$ cat src/rtl/alu_result_tx_ctrl.sv
// alu_result_tx_ctrl: serializes each captured ALU result into bytes (LSB first) for a UART TX
// Ports:
//   CLK, RST       rising-edge clock, synchronous active-high reset
//   ALU_OUT        ALU result, qualified by the one-cycle OUT_VALID strobe
//   TX_BUSY        UART TX is serializing a byte
//   TX_P_DATA      byte presented to the UART TX, held from issue until its busy window ends
//   TX_D_VALID     one-cycle request to transmit TX_P_DATA
//   CTRL_BUSY      high while a frame is in flight or a result is pending
//   OVERFLOW       sticky: a result was dropped because active and pending were both occupied
// Define ALU_TX_CHECKSUM_EN to append an XOR-of-data-bytes checksum byte to every frame.
module alu_result_tx_ctrl #(
  parameter int WIDTH = 16
) (
  input  logic             CLK,
  input  logic             RST,
  input  logic [WIDTH-1:0] ALU_OUT,
  input  logic             OUT_VALID,
  input  logic             TX_BUSY,
  output logic [7:0]       TX_P_DATA,
  output logic             TX_D_VALID,
  output logic             CTRL_BUSY,
  output logic             OVERFLOW
);
  localparam int NB = WIDTH / 8;
`ifdef ALU_TX_CHECKSUM_EN
  localparam int FB = NB + 1;
`else
  localparam int FB = NB;
`endif
  localparam int CW = $clog2(FB + 1);
  localparam logic [CW-1:0] LAST = CW'(FB - 1);
  typedef enum logic [1:0] {IDLE, ISSUE, WAIT_ACK, WAIT_DONE} state_t;
  state_t           state;
  logic [CW-1:0]    cnt;
  logic [WIDTH-1:0] active;
  logic [WIDTH-1:0] pend;
  logic             pend_full;
  logic [7:0]       byte_sel;
`ifdef ALU_TX_CHECKSUM_EN
  logic [7:0]       csum;
`endif
  always_comb begin
    byte_sel = '0;
`ifdef ALU_TX_CHECKSUM_EN
    csum = '0;
    for (int i = 0; i < NB; i++) csum = csum ^ active[8*i +: 8];
    if (cnt == CW'(NB)) byte_sel = csum;
`endif
    for (int i = 0; i < NB; i++) if (cnt == CW'(i)) byte_sel = active[8*i +: 8];
  end
  assign CTRL_BUSY = (state != IDLE) | pend_full;
  always_ff @(posedge CLK) begin
    if (RST) begin
      state      <= IDLE;
      cnt        <= '0;
      active     <= '0;
      pend       <= '0;
      pend_full  <= 1'b0;
      TX_P_DATA  <= '0;
      TX_D_VALID <= 1'b0;
      OVERFLOW   <= 1'b0;
    end else begin
      TX_D_VALID <= 1'b0;
      // results arriving mid-frame go to the single pending slot, or are dropped if it is taken
      if (OUT_VALID && state != IDLE) begin
        if (pend_full) OVERFLOW <= 1'b1;
        else begin
          pend      <= ALU_OUT;
          pend_full <= 1'b1;
        end
      end
      case (state)
        IDLE: begin
          // the pending word is older than anything on ALU_OUT, so it starts first
          if (pend_full) begin
            active <= pend;
            state  <= ISSUE;
            if (OUT_VALID) pend <= ALU_OUT;
            else pend_full <= 1'b0;
          end else if (OUT_VALID) begin
            active <= ALU_OUT;
            state  <= ISSUE;
          end
        end
        ISSUE: begin
          if (!TX_BUSY) begin
            TX_P_DATA  <= byte_sel;
            TX_D_VALID <= 1'b1;
            state      <= WAIT_ACK;
          end
        end
        WAIT_ACK: if (TX_BUSY) state <= WAIT_DONE;
        WAIT_DONE: begin
          if (!TX_BUSY) begin
            if (cnt == LAST) begin
              cnt   <= '0;
              state <= IDLE;
            end else begin
              cnt   <= cnt + 1'b1;
              state <= ISSUE;
            end
          end
        end
        default: state <= IDLE;
      endcase
    end
  end
endmodule

$ cat config.mk
export PLATFORM = ihp-sg13g2
export DESIGN_NAME = alu_result_tx_ctrl
export DESIGN_NICKNAME = d
export VERILOG_FILES = /design/src/rtl/alu_result_tx_ctrl.sv
export SDC_FILE = /design/constraint.sdc
export NUM_CORES = 1
export LEC_CHECK = 0
export BUFFER_PORTS_ARGS = -buffer_cell sg13g2_buf_2
export CAP_MARGIN = 30
export CORE_MARGIN = 20
export CORE_UTILIZATION = 54
export CTS_BUF_LIST = sg13g2_buf_2 sg13g2_buf_4 sg13g2_buf_8
export CTS_CLUSTER_DIAMETER = 120
export DETAILED_ROUTE_END_ITERATION = 8
export GPL_ROUTABILITY_DRIVEN = 0
export PLACE_DENSITY = 0.82
export SLEW_MARGIN = 20
export SYNTH_ARGS = -nofsm -noshare
export SYNTH_HDL_FRONTEND = slang
export SYNTH_SLANG_ARGS = --single-unit
$ cat constraint.sdc
create_clock -name CLK -period 0.9 [get_ports CLK]
set_input_delay 0.18 -clock CLK [delete_from_list [all_inputs] [get_ports CLK]]
set_output_delay 0.18 -clock CLK [all_outputs]
set_load 0.05 [all_outputs]
Word level (Yosys, flattened, before mapping)
Cells that the tools add are included.
{"block": "classes", "n_eq_ne": 8, "mux": 22, "bitwise": 3, "n_reduce_logical": 11, "n_addsub": 1, "mul": 0, "div_mod_pow": 0, "shift": 0, "n_lt_le_gt_ge": 0}
{"operator": "two-way mux 16 bit", "count": 7}
{"operator": "two-way mux 8 bit", "count": 2}
{"operator": "two-way mux 2 bit", "count": 6}
{"operator": "case mux 2 bit (4 select lines)", "count": 1}
{"operator": "AND reduction 2 bit", "count": 4}
{"operator": "two-way mux 1 bit", "count": 6}
{"operator": "!= test 2 bit, second input constant", "count": 3}
{"operator": "== test 2 x 1 -> 1 bit, second input constant", "count": 2}
{"operator": "== test 2 bit, second input constant", "count": 2}
{"operator": "logical NOT 2 bit", "count": 2}
{"operator": "AND reduction 4 bit", "count": 1}
{"operator": "nonzero test 2 bit", "count": 2}
{"operator": "!= test 3 bit, second input constant", "count": 1}
{"operator": "adder 2 x 1 -> 2 bit, second input constant", "count": 1}
{"operator": "NOT 1 bit", "count": 2}
{"operator": "OR reduction 2 bit", "count": 1}
{"operator": "logical AND 1 bit", "count": 1}
{"operator": "OR 1 bit", "count": 1}
{"block": "word_totals", "regBits": 47, "mem_bits_rw": 0, "memories": 0, "romBits": 0, "latchBits": 0}

Depth between registers and ports, before layout
Gate-level depths: netlist (run 1).
{"block": "depth", "depth_word": 6, "ltp_mapped": 6}

Worst setup path after synthesis (run 1)
Ideal clock, no wire load.
{"block": "synth_timing", "kind": "register to register", "from": "reg state[1]", "to": "reg pend[6]", "required_ns": 0.778, "arrival_ns": 1.004, "path_stages_with_launch": 7, "setup_slack_ns": -0.225, "path_cell_list": "dfrbpq_1 > buf_16 > or3_1 > and3_1 > buf_8 > buf_16 > mux2_1"}
{"block": "synth_via", "elab_chain_cells": 6, "elab_cells_between_ends": 7}
{"element": "start, declared", "line_no": "33", "rtl": "state_t state;"}
{"element": "start signal, assigned", "line_no": "54", "rtl": "state <= IDLE;"}
{"element": "start signal, assigned", "line_no": "77", "rtl": "state <= ISSUE;"}
{"element": "start signal, assigned", "line_no": "82", "rtl": "state <= ISSUE;"}
{"element": "nonzero test 2 bit", "line_no": "65", "rtl": "if (OUT_VALID && state != IDLE) begin"}
{"element": "logical AND 1 bit", "line_no": "65"}
{"element": "two-way mux 16 bit", "line_no": "65"}
{"element": "two-way mux 16 bit", "line_no": "78", "rtl": "if (OUT_VALID) pend <= ALU_OUT;"}
{"element": "two-way mux 16 bit", "line_no": "75", "rtl": "if (pend_full) begin"}
{"element": "two-way mux 16 bit (*)", "line_no": "72", "rtl": "case (state)"}
{"element": "end signal, assigned", "line_no": "57", "rtl": "pend <= '0;"}
{"element": "end signal, assigned", "line_no": "68", "rtl": "pend <= ALU_OUT;"}
{"element": "end signal, assigned", "line_no": "78"}
{"element": "end, declared", "line_no": "36", "rtl": "logic [WIDTH-1:0] pend;"}
Every way passes the cells marked *; elsewhere a longest branch is shown, timed or not.
A chain may end at the register's enable or synchronous reset.

Worst setup path after layout (run 1)
{"block": "layout_timing", "from": "reg state[0]", "to": "out CTRL_BUSY"}
{"block": "layout_via", "elab_chain_cells": 2}
{"element": "nonzero test 2 bit", "line_no": "51", "rtl": "assign CTRL_BUSY = (state != IDLE) | pend_full;"}
{"element": "OR 1 bit", "line_no": "51"}
{"element": "end, declared", "line_no": "21", "rtl": "output logic CTRL_BUSY,"}
No other way between the ends.

==> results of run 1 <==
## worst min-delay path by stage
stage                     cells after the start                endpoint              startpoint  slack [ns]
after floorplan                               2  active[0]$_SDFFE_PP0P_  active[0]$_SDFFE_PP0P_        0.27
final                                         3   state[0]$_SDFFE_PP0P_                 TX_BUSY        0.15
after global placement                        2     cnt[1]$_SDFFE_PP0P_     cnt[1]$_SDFFE_PP0P_        0.28
after detailed placement                      2  active[5]$_SDFFE_PP0P_  active[5]$_SDFFE_PP0P_        0.28
after global routing                          3   state[0]$_SDFFE_PP0P_                 TX_BUSY        0.16
after CTS                                     3   state[0]$_SDFFE_PP0P_                 TX_BUSY        0.15
## worst reg2reg max path: stages, from the launching register on
cell and delay [ns]:
dfrbpq_2 0.19, buf_1 0.12, or2_2 0.20, buf_8 0.10, nor3_1 0.15, nor3_1 0.07
## logic make-up after synthesis
logic type	Yosys count	share of synthesized area
mux	40	0.1623
compound gates	31	0.06317
xor+xnor	2	0.006397
other cells	1	0.001599
buf+inv	31	0.07237
flops	47	0.5074
simple gates	91	0.1867
## layer usage
| metal | global-route usage | wire, um | vias to the layer above | part of all wire |
|---|---|---|---|---|
| Metal2 | 0.1596 | 4127 | 798 | 0.55 |
| Metal3 | 0.09724 | 3271 | 20 | 0.44 |
| Metal1 | - | - | 1040 | - |
| Metal4 | 0 | 110 | 0 | 0.015 |
| Metal5 | 0 | 0 | - | 0 |
## stage by stage
step           total power [W]  setup WS (ns)  setup TNS (ns)
2_1_floorplan         0.003816        -0.1331          -1.783
3_3_place_gp          0.003999       -0.01567        -0.02589
3_5_place_dp          0.004022       -0.01979        -0.07845
4_1_cts               0.004889       -0.07240         -0.1691
5_1_grt               0.005154        -0.1041          -2.487
6_report              0.004963       -0.06089         -0.4623
## state kept, by name, summed over array words and instances, names as in the netlist
name / count
TX_D_VALID: 1
pend: 16
active: 16
OVERFLOW: 1
pend_full: 1
TX_P_DATA: 8
state: 2
cnt: 2
## final cells by class
cell class                 count  share of cell area
sequential                    47              0.4085
multi-input combinational    164              0.3504
timing repair buffer          69              0.1461
tie                           47             0.06037
clock buffer                   9             0.02312
inverter                      11             0.01060
clock inverter                 1           0.0009634
## report_power, final
group	switching, W	internal (W)
clock	0.000439	0.000371
combinational	0.000448	0.000547
sequential	0.0000703	0.00309
## what timing repair did
action                     CTS  global route
setup buffers                1             2
setup endpoints to repair   26            40
pin swaps                    2             3
resized for setup           15            18
## cells in the final DEF (no fill, tap or decap), types with 2 or more instances in the layout
cell type	n
buf_4	13
nor3_2	9
nor2b_1	32
xnor2_1	2
and2_1	3
nor2_1	5
nor2_2	3
mux2_1	34
buf_2	37
nand4_1	8
mux2_2	6
tiehi	47
nor3_1	24
inv_1	12
buf_8	14
o21ai_1	10
buf_1	14
or2_2	2
dfrbpq_1	44
dfrbpq_2	3
a21oi_1	18
==> flow_metrics.tcl, run 1 <==
set metrics [dict create \
    status "finished, violations left" \
    failed_checks "negative setup slack" \
    multiInputGateArea_um2 1980 \
    hpwl_um 5752 \
    ys_top_cells_by_area "dfrbpq_1, mux2_1, nor2b_1" \
    hold_viol 0 \
    ys.flop_type "dfrbpq_1" \
    clk_path_buf_depth 2 \
    cts-hold-fix-buffers 0 \
    r2r_cells 5 \
    clk_latency_ns 0.23 \
    tap_cells 0 \
    ant_nets 0 \
    critical_path.max_fanout 3 \
    antennaDiodeCount 0 \
    critPathCapture "CTRL_BUSY" \
    setup_viol 27 \
    powerDensity_nw_per_um2 878.5 \
    num_rows 23 \
    yosysMostFrequentCell "dfrbpq_1" \
    synth_warnings 1 \
    port_buffers 30 \
    final_cell_area_um2 5650 \
    path_class "flop to primary output" \
    die_x_um 131.7 \
    yosysUniqueCellTypes 26 \
    grt_pass1_vias 2013 \
    r2r_slack_ns -0.05 \
    synth.largest_area_cell "dfrbpq_1" \
    drt_iter0_drc 75 \
    syn_inst 243 \
    worstHoldPathType "primary input to flop" \
    nNetsFinal 369 \
    leakagePower_nw 179.9 \
    firstDrtPassIters 4 \
    cts_root_buffer "buf_4" \
    syn_avg_cell_area_um2 18.67 \
    grt_overflow 0 \
    synth.cell_area_um2 4538 \
    synth_seq_cells 47 \
    placed_area_um2 5282 \
    grt_start_max_net_pins 9 \
    cp_top_family "flip-flops" \
    max_stage_delay_ns 0.19 \
    post-route-util 0.7126 \
    viasPerCell 5.339 \
    startpoint "state[0]$_SDFFE_PP0P_" \
    end_kind "primary output" \
    crit_path_top_delay_cell "dfrbpq_2" \
    vdd_drop_max_mv 4.396 \
    via_count 1858 \
    h-tree-depth 3 \
    grt_usage 0.06226 \
    synth_common_cells "dfrbpq_1, mux2_1, nor2b_1, nor3_1, a21oi_1" \
    cts_tree "done" \
    synth_top_area_frac 0.5074 \
    core_um2 7929 \
    max_freq_mhz 1041 \
    max_cap_viol_count 0 \
    wl_um 7508 \
    start_util 0.5723 \
    seq_area_frac_synth 0.5074 \
    post-route-min-period_ns 0.9609 \
    path_cells "or3_2 -> buf_2 -> buf_8" \
    drv_slew 0 \
    grt_pass1_wl_um 11920 \
    min_period_over_period 1.068 \
    antenna_found_initial 0 \
    die-area_um2 17340 \
    seqCellArea_um2 2308 \
    fanout_violations 0 \
    fin_worst_skew_ns 0.004569 \
    reg2reg_to "active[1]$_SDFFE_PP0P_" \
    layoutNonFillerInstCount 348 \
    drive_above_1_share 0.2615 \
    rsz0062_at_grt "yes" \
    dp_cells 336 \
    cp.arrival_ns 0.78 \
    post_drt_wl_per_cell_um 21.57 \
    tightest_slew_ns 0.1634 \
    cts_buffers 9 \
    r2r-start "state[0]$_SDFFE_PP0P_" \
    fillers 365 \
    final.setup.worst_slack_ns -0.06089 \
    worst-path-buf-inv 2 \
    worstSetupPathDepth 3 \
    clkTransAtPathRegs_ns 0.04 \
    slew_headroom 0.9348 \
    fin_hold_ws_ns 0.1546 \
    top_level_ports 31 \
    cts_sinks 47 \
    startpoint_type "flop" \
    drc 0 \
    areaGrowthSynthToFinish_pct 24.51 \
    cp_data_required_time_ns 0.72 \
    die_h_um 131.7 \
]
Power figures use the tool's default switching activity.
==> run 2: changes to the inputs <==
--- a/config.mk
+++ b/config.mk
@@ -8,12 +8,12 @@
 export BUFFER_PORTS_ARGS = -buffer_cell sg13g2_buf_2
 export CAP_MARGIN = 30
 export CORE_MARGIN = 20
-export CORE_UTILIZATION = 54
+export CORE_UTILIZATION = 45
 export CTS_BUF_LIST = sg13g2_buf_2 sg13g2_buf_4 sg13g2_buf_8
-export CTS_CLUSTER_DIAMETER = 120
+export CTS_CLUSTER_DIAMETER = 60
 export DETAILED_ROUTE_END_ITERATION = 8
 export GPL_ROUTABILITY_DRIVEN = 0
-export PLACE_DENSITY = 0.82
+export PLACE_DENSITY = 0.7
 export SLEW_MARGIN = 20
 export SYNTH_ARGS = -nofsm -noshare
 export SYNTH_HDL_FRONTEND = slang
==> run 2 against run 1 <==
- the run still ends with negative setup slack unresolved
- die area grew 14%
- hold slack gained 0.0096 ns
- first-iteration DRC count decreased by 33%
- highest routed layer unchanged
==> flow_metrics.tcl, run 2 (synthesis gave the netlist of run 1 again) <==
set metrics [dict create \
    path_class "flop to primary output" \
    max_cap_viol_count 0 \
    antenna_found_initial 0 \
    areaGrowthSynthToFinish_pct 28.07 \
    post-route-min-period_ns 0.9646 \
    final.setup.worst_slack_ns -0.06458 \
    port_buffers 30 \
    r2r_slack_ns -0.04 \
    clkTransAtPathRegs_ns 0.05 \
    post_drt_wl_per_cell_um 21.15 \
    crit_path_top_delay_cell "dfrbpq_2" \
    tap_cells 0 \
    core_um2 9435 \
    num_rows 25 \
    post-route-util 0.6160 \
    die-area_um2 19720 \
    ant_nets 0 \
    slew_headroom 0.9273 \
    worst-path-buf-inv 2 \
    drc 0 \
    max_stage_delay_ns 0.20 \
    grt_start_max_net_pins 9 \
    cts_buffers 9 \
    path_cells "or3_2 -> buf_2 -> buf_8" \
    cts_root_buffer "buf_4" \
    min_period_over_period 1.072 \
    cp.arrival_ns 0.78 \
    hp-start "RST" \
    hpwl_um 5850 \
    viasPerCell 5.104 \
    cp_data_required_time_ns 0.72 \
    fin_worst_skew_ns 0.008522 \
    clk_latency_ns 0.23 \
    via_count 1873 \
    start_util 0.4810 \
    wl_um 7762 \
    top_level_ports 31 \
    wl_metal3_um 3360 \
    die_h_um 140.4 \
    status "finished, violations left" \
    vdd_drop_max_mv 4.902 \
    hold_viol 0 \
    firstDrtPassIters 4 \
    h-tree-depth 3 \
    grt_usage 0.05287 \
    fanout_violations 0 \
    r2r-start "pend_full$_SDFF_PP0_" \
    failed_checks "negative setup slack" \
    cts_sinks 47 \
    largestRegisters "active (16), pend (16), TX_P_DATA (8)" \
    cp_top_family "flip-flops" \
    powerDensity_nw_per_um2 886.2 \
    worstHoldPathType "primary input to flop" \
    drt_iter0_drc 50 \
    fin_total_pwr_w 0.005150 \
    grt_overflow 0 \
    fin_hold_ws_ns 0.1641 \
    drv_slew 0 \
    hold_end "cnt[0]$_SDFFE_PP0P_" \
    fillers 515 \
    cts_tree "done" \
    wl_metal4_um 96 \
    max_freq_mhz 1037 \
    leakagePower_nw 256.4 \
    clk_path_buf_depth 2 \
    whs_path_depth 2 \
    setup_viol 19 \
    r2r_cells 6 \
    rsz0062_at_grt "yes" \
    drt-metal2-wl_um 4306 \
    final_cell_mix "tiehi, dfrbpq_1, buf_2" \
    antennaDiodeCount 0 \
    cts-hold-fix-buffers 0 \
    die_x_um 140.4 \
    reg2reg_to "active[14]$_SDFFE_PP0P_" \
    startpoint_type "flop" \
    grt_pass1_vias 2002 \
    tightest_slew_ns 0.1823 \
    end_kind "primary output" \
    mostFrequentLayoutCell "tiehi" \
    grt_pass1_wl_um 11760 \
    drive_above_1_share 0.2670 \
    critical_path.max_fanout 4 \
    nNetsFinal 382 \
]
==> run 2: how the worst max path moves through the flow <==
stage | cells past startpoint | endpoint | startpoint | slack [ns]
after floorplan | 6 | pend[10]$_SDFF_PP0_ | state[1]$_SDFFE_PP0P_ | -0.13
after global placement | 5 | active[15]$_SDFFE_PP0P_ | pend_full$_SDFF_PP0_ | -0.05
after detailed placement | 4 | pend[10]$_SDFF_PP0_ | state[0]$_SDFFE_PP0P_ | -0.06
after CTS | 3 | CTRL_BUSY | state[1]$_SDFFE_PP0P_ | -0.07
after global routing | 6 | active[14]$_SDFFE_PP0P_ | pend_full$_SDFF_PP0_ | -0.13
final | 3 | CTRL_BUSY | state[1]$_SDFFE_PP0P_ | -0.06
==> run 2: cell type report <==
cell class | count | area, um^2 | share of cell area
Sequential cell | 47 | 2308 | 0.3971
Clock inverter | 1 | 5.443 | 0.0009366
Inverter | 11 | 59.88 | 0.01030
Clock buffer | 15 | 185.1 | 0.03185
Timing Repair Buffer | 82 | 929.0 | 0.1599
Multi-Input combinational cell | 164 | 1983 | 0.3412
Tie cell | 47 | 341.1 | 0.05870
==> run 2: metrics by stage <==
step / instances / TNS, ns / area (um^2) / setup slack (ns)
floorplan: 289 / -1.783 / 4875 / -0.1331
global placement: 343 / -0.2014 / 5313 / -0.04770
detailed placement: 343 / -1.036 / 5313 / -0.05748
CTS: 360 / -0.1175 / 5559 / -0.07497
global route: 367 / -1.707 / 5812 / -0.1285
finish: 367 / -0.5091 / 5812 / -0.06458
==> run 2: report_power, final <==
part | internal (W) | switching (W)
Sequential | 0.00309 | 0.0000687
Clock | 0.000498 | 0.000475
Combinational | 0.000568 | 0.000454
Total | 0.00415 | 0.000998
==> run 2: what timing repair did <==
item,CTS,global route
setup endpoints to repair,38,39
setup buffers,1,7
gates resized for setup,13,26
pin swaps,2,3
==> run 2: metal layers <==
layer | up-vias | track usage | share of wire
Metal4 | 0 | 0 | 0.012
Metal3 | 24 | 0.08414 | 0.43
Metal2 | 778 | 0.1333 | 0.55
Metal5 | - | 0 | 0
Metal1 | 1071 | - | -
==> run 3: changes to the inputs <==
--- a/config.mk
+++ b/config.mk
@@ -7,7 +7,7 @@
 export LEC_CHECK = 0
 export BUFFER_PORTS_ARGS = -buffer_cell sg13g2_buf_2
 export CAP_MARGIN = 30
-export CORE_MARGIN = 20
+export CORE_ASPECT_RATIO = 0.75
 export CORE_UTILIZATION = 45
 export CTS_BUF_LIST = sg13g2_buf_2 sg13g2_buf_4 sg13g2_buf_8
 export CTS_CLUSTER_DIAMETER = 60
==> run 3 against run 2 <==
- the run still ends with negative setup slack unresolved
- cell count is the same
- critical path depth is the same
- clock skew about the same
- maximum frequency is 0.86% lower
- clock power is 2% higher
- first-iteration DRC count grew 54%
- count of clock-buffer cells in the layout did not move
- largest cell class unchanged
- largest power group unchanged
==> flow_metrics.tcl, run 3 (synthesis gave the netlist of run 1 again) <==
set metrics [dict create \
    status "finished, violations left" \
    failed_checks "negative setup slack" \
    num_rows 22 \
    powerDensity_nw_per_um2 871.6 \
    seqCellArea_um2 2308 \
    ant_nets 0 \
    slew_headroom 0.9363 \
    cp_data_required_time_ns 0.72 \
    grt_usage 0.06051 \
    critical_path.max_fanout 2 \
    fin_tns_setup_ns -1.250 \
    cts_buffers 9 \
    antennaDiodeCount 0 \
    max_freq_mhz 1028 \
    final.setup.worst_slack_ns -0.07294 \
    worst-path-buf-inv 2 \
    nNetsFinal 382 \
    clk_latency_ns 0.25 \
    tap_cells 0 \
    cts_root_buffer "buf_4" \
    cts_sinks 47 \
    die_h_um 122.0 \
    wl_um 8219 \
    vdd_drop_max_mv 6.854 \
    pwr-share-seq 0.590 \
    hpwl_um 5835 \
    drt_iter0_drc 77 \
    post-route-min-period_ns 0.9729 \
    die_x_um 151.0 \
    wl_metal4_um 103 \
    top_level_ports 31 \
    power.share.switching 0.2064 \
    clkTransAtPathRegs_ns 0.05 \
    fanout_violations 0 \
    cts-hold-fix-buffers 0 \
    crit_path_top_delay_cell "dfrbpq_2" \
    clk_path_buf_depth 2 \
    cts_tree "done" \
    multiInputGateArea_um2 2197 \
    viasPerCell 5.302 \
    fillers 466 \
    p_int_w 0.004257 \
    fin_worst_skew_ns 0.008298 \
    clockPowerShare 0.184 \
    core_um2 9620 \
    firstDrtPassIters 4 \
    end_kind "primary output" \
    via_count 1946 \
    tightest_slew_ns 0.1598 \
    drt-metal2-wl_um 4404 \
    cp.arrival_ns 0.79 \
    rsz0062_at_grt "yes" \
    start_util 0.4717 \
    max_stage_delay_ns 0.19 \
    largestRegisters "active (16), pend (16), TX_P_DATA (8)" \
    max_cap_viol_count 0 \
    path_cells "or3_2 -> buf_2 -> buf_8" \
    min_period_over_period 1.081 \
    power.switching_w 0.001107 \
    areaGrowthSynthToFinish_pct 35.63 \
    drive_above_1_share 0.3869 \
    startpoint_type "flop" \
    final_cell_mix "buf_2, tiehi, dfrbpq_1" \
    grt_overflow 0 \
    post_drt_wl_per_cell_um 22.40 \
    worstHoldPathType "primary input to flop" \
    die-area_um2 18410 \
    path_class "flop to primary output" \
    mostFrequentLayoutCell "buf_2" \
    h-tree-depth 3 \
    hold_viol 0 \
    cp_top_family "flip-flops" \
    power.share.combinational 0.225 \
    fin_hold_ws_ns 0.1570 \
    grt_pass1_wl_um 12120 \
    antenna_found_initial 0 \
    drv_slew 0 \
    leakagePower_nw 262.2 \
    port_buffers 30 \
    grt_start_max_net_pins 9 \
    drc 0 \
    grt_pass1_vias 2067 \
    wl_metal3_um 3710 \
    setup_viol 33 \
]
## run 3: per-stage QoR
step	util	cells	power, W	instance area [um^2]	setup slack, ns
after floorplan	-	289	0.003816	4875	-0.1331
after global placement	0.5583	341	0.004049	5371	-0.008909
after detailed placement	0.5583	341	0.004064	5371	-0.008095
after CTS	0.5939	360	0.005136	5714	-0.07973
after global routing	0.6398	367	0.005571	6154	-0.1281
final	0.6398	367	0.005364	6154	-0.07294
## run 3: power by group through the flow
| stage | Clock (W) | Sequential [W] | Combinational (W) |
|---|---|---|---|
| after floorplan | 0 | 0.00320 | 0.000620 |
| after global placement | 0 | 0.00319 | 0.000861 |
| after detailed placement | 0 | 0.00319 | 0.000870 |
| after CTS | 0.00101 | 0.00315 | 0.000972 |
| after global routing | 0.00110 | 0.00318 | 0.00130 |
| final | 0.000989 | 0.00317 | 0.00121 |
## run 3: what timing repair did
action / CTS / global route
endpoints found under the hold margin: 0 / 0
gates resized for setup: 18 / 59
pin swaps: 4 / 20
setup buffers: 3 / 7
endpoints found under the setup margin: 23 / 40
## run 3: final timing paths
check	from	to	slack, ns	depth (start not counted)
worst min register to register	active[7]$_SDFFE_PP0P_	active[7]$_SDFFE_PP0P_	0.30	2
worst min-delay path	TX_BUSY	state[0]$_SDFFE_PP0P_	0.16	3
worst max register to register	state[0]$_SDFFE_PP0P_	active[6]$_SDFFE_PP0P_	-0.07	8
worst max-delay path	pend_full$_SDFF_PP0_	CTRL_BUSY	-0.07	3
## run 3: layout make-up
type	instances	share of cell area
Sequential cell	47	0.3750
Timing Repair Buffer	82	0.1719
Tie cell	47	0.05542
Multi-Input combinational cell	164	0.3570
Clock buffer	15	0.03007
Inverter	11	0.009729
Clock inverter	1	0.0008844
## run 3: per-layer routing
metal,track usage,up-vias,part of all wire
Metal5,0,-,0
Metal3,0.1022,21,0.45
Metal4,0,0,0.013
Metal2,0.1448,853,0.54
Metal1,-,1072,-
## run 3: tightest hold or removal path, delay by kind of cell
family                 cells  cell delay (ns)
buffers and inverters      1             0.07
AO/OA/AOI/OAI              2             0.11
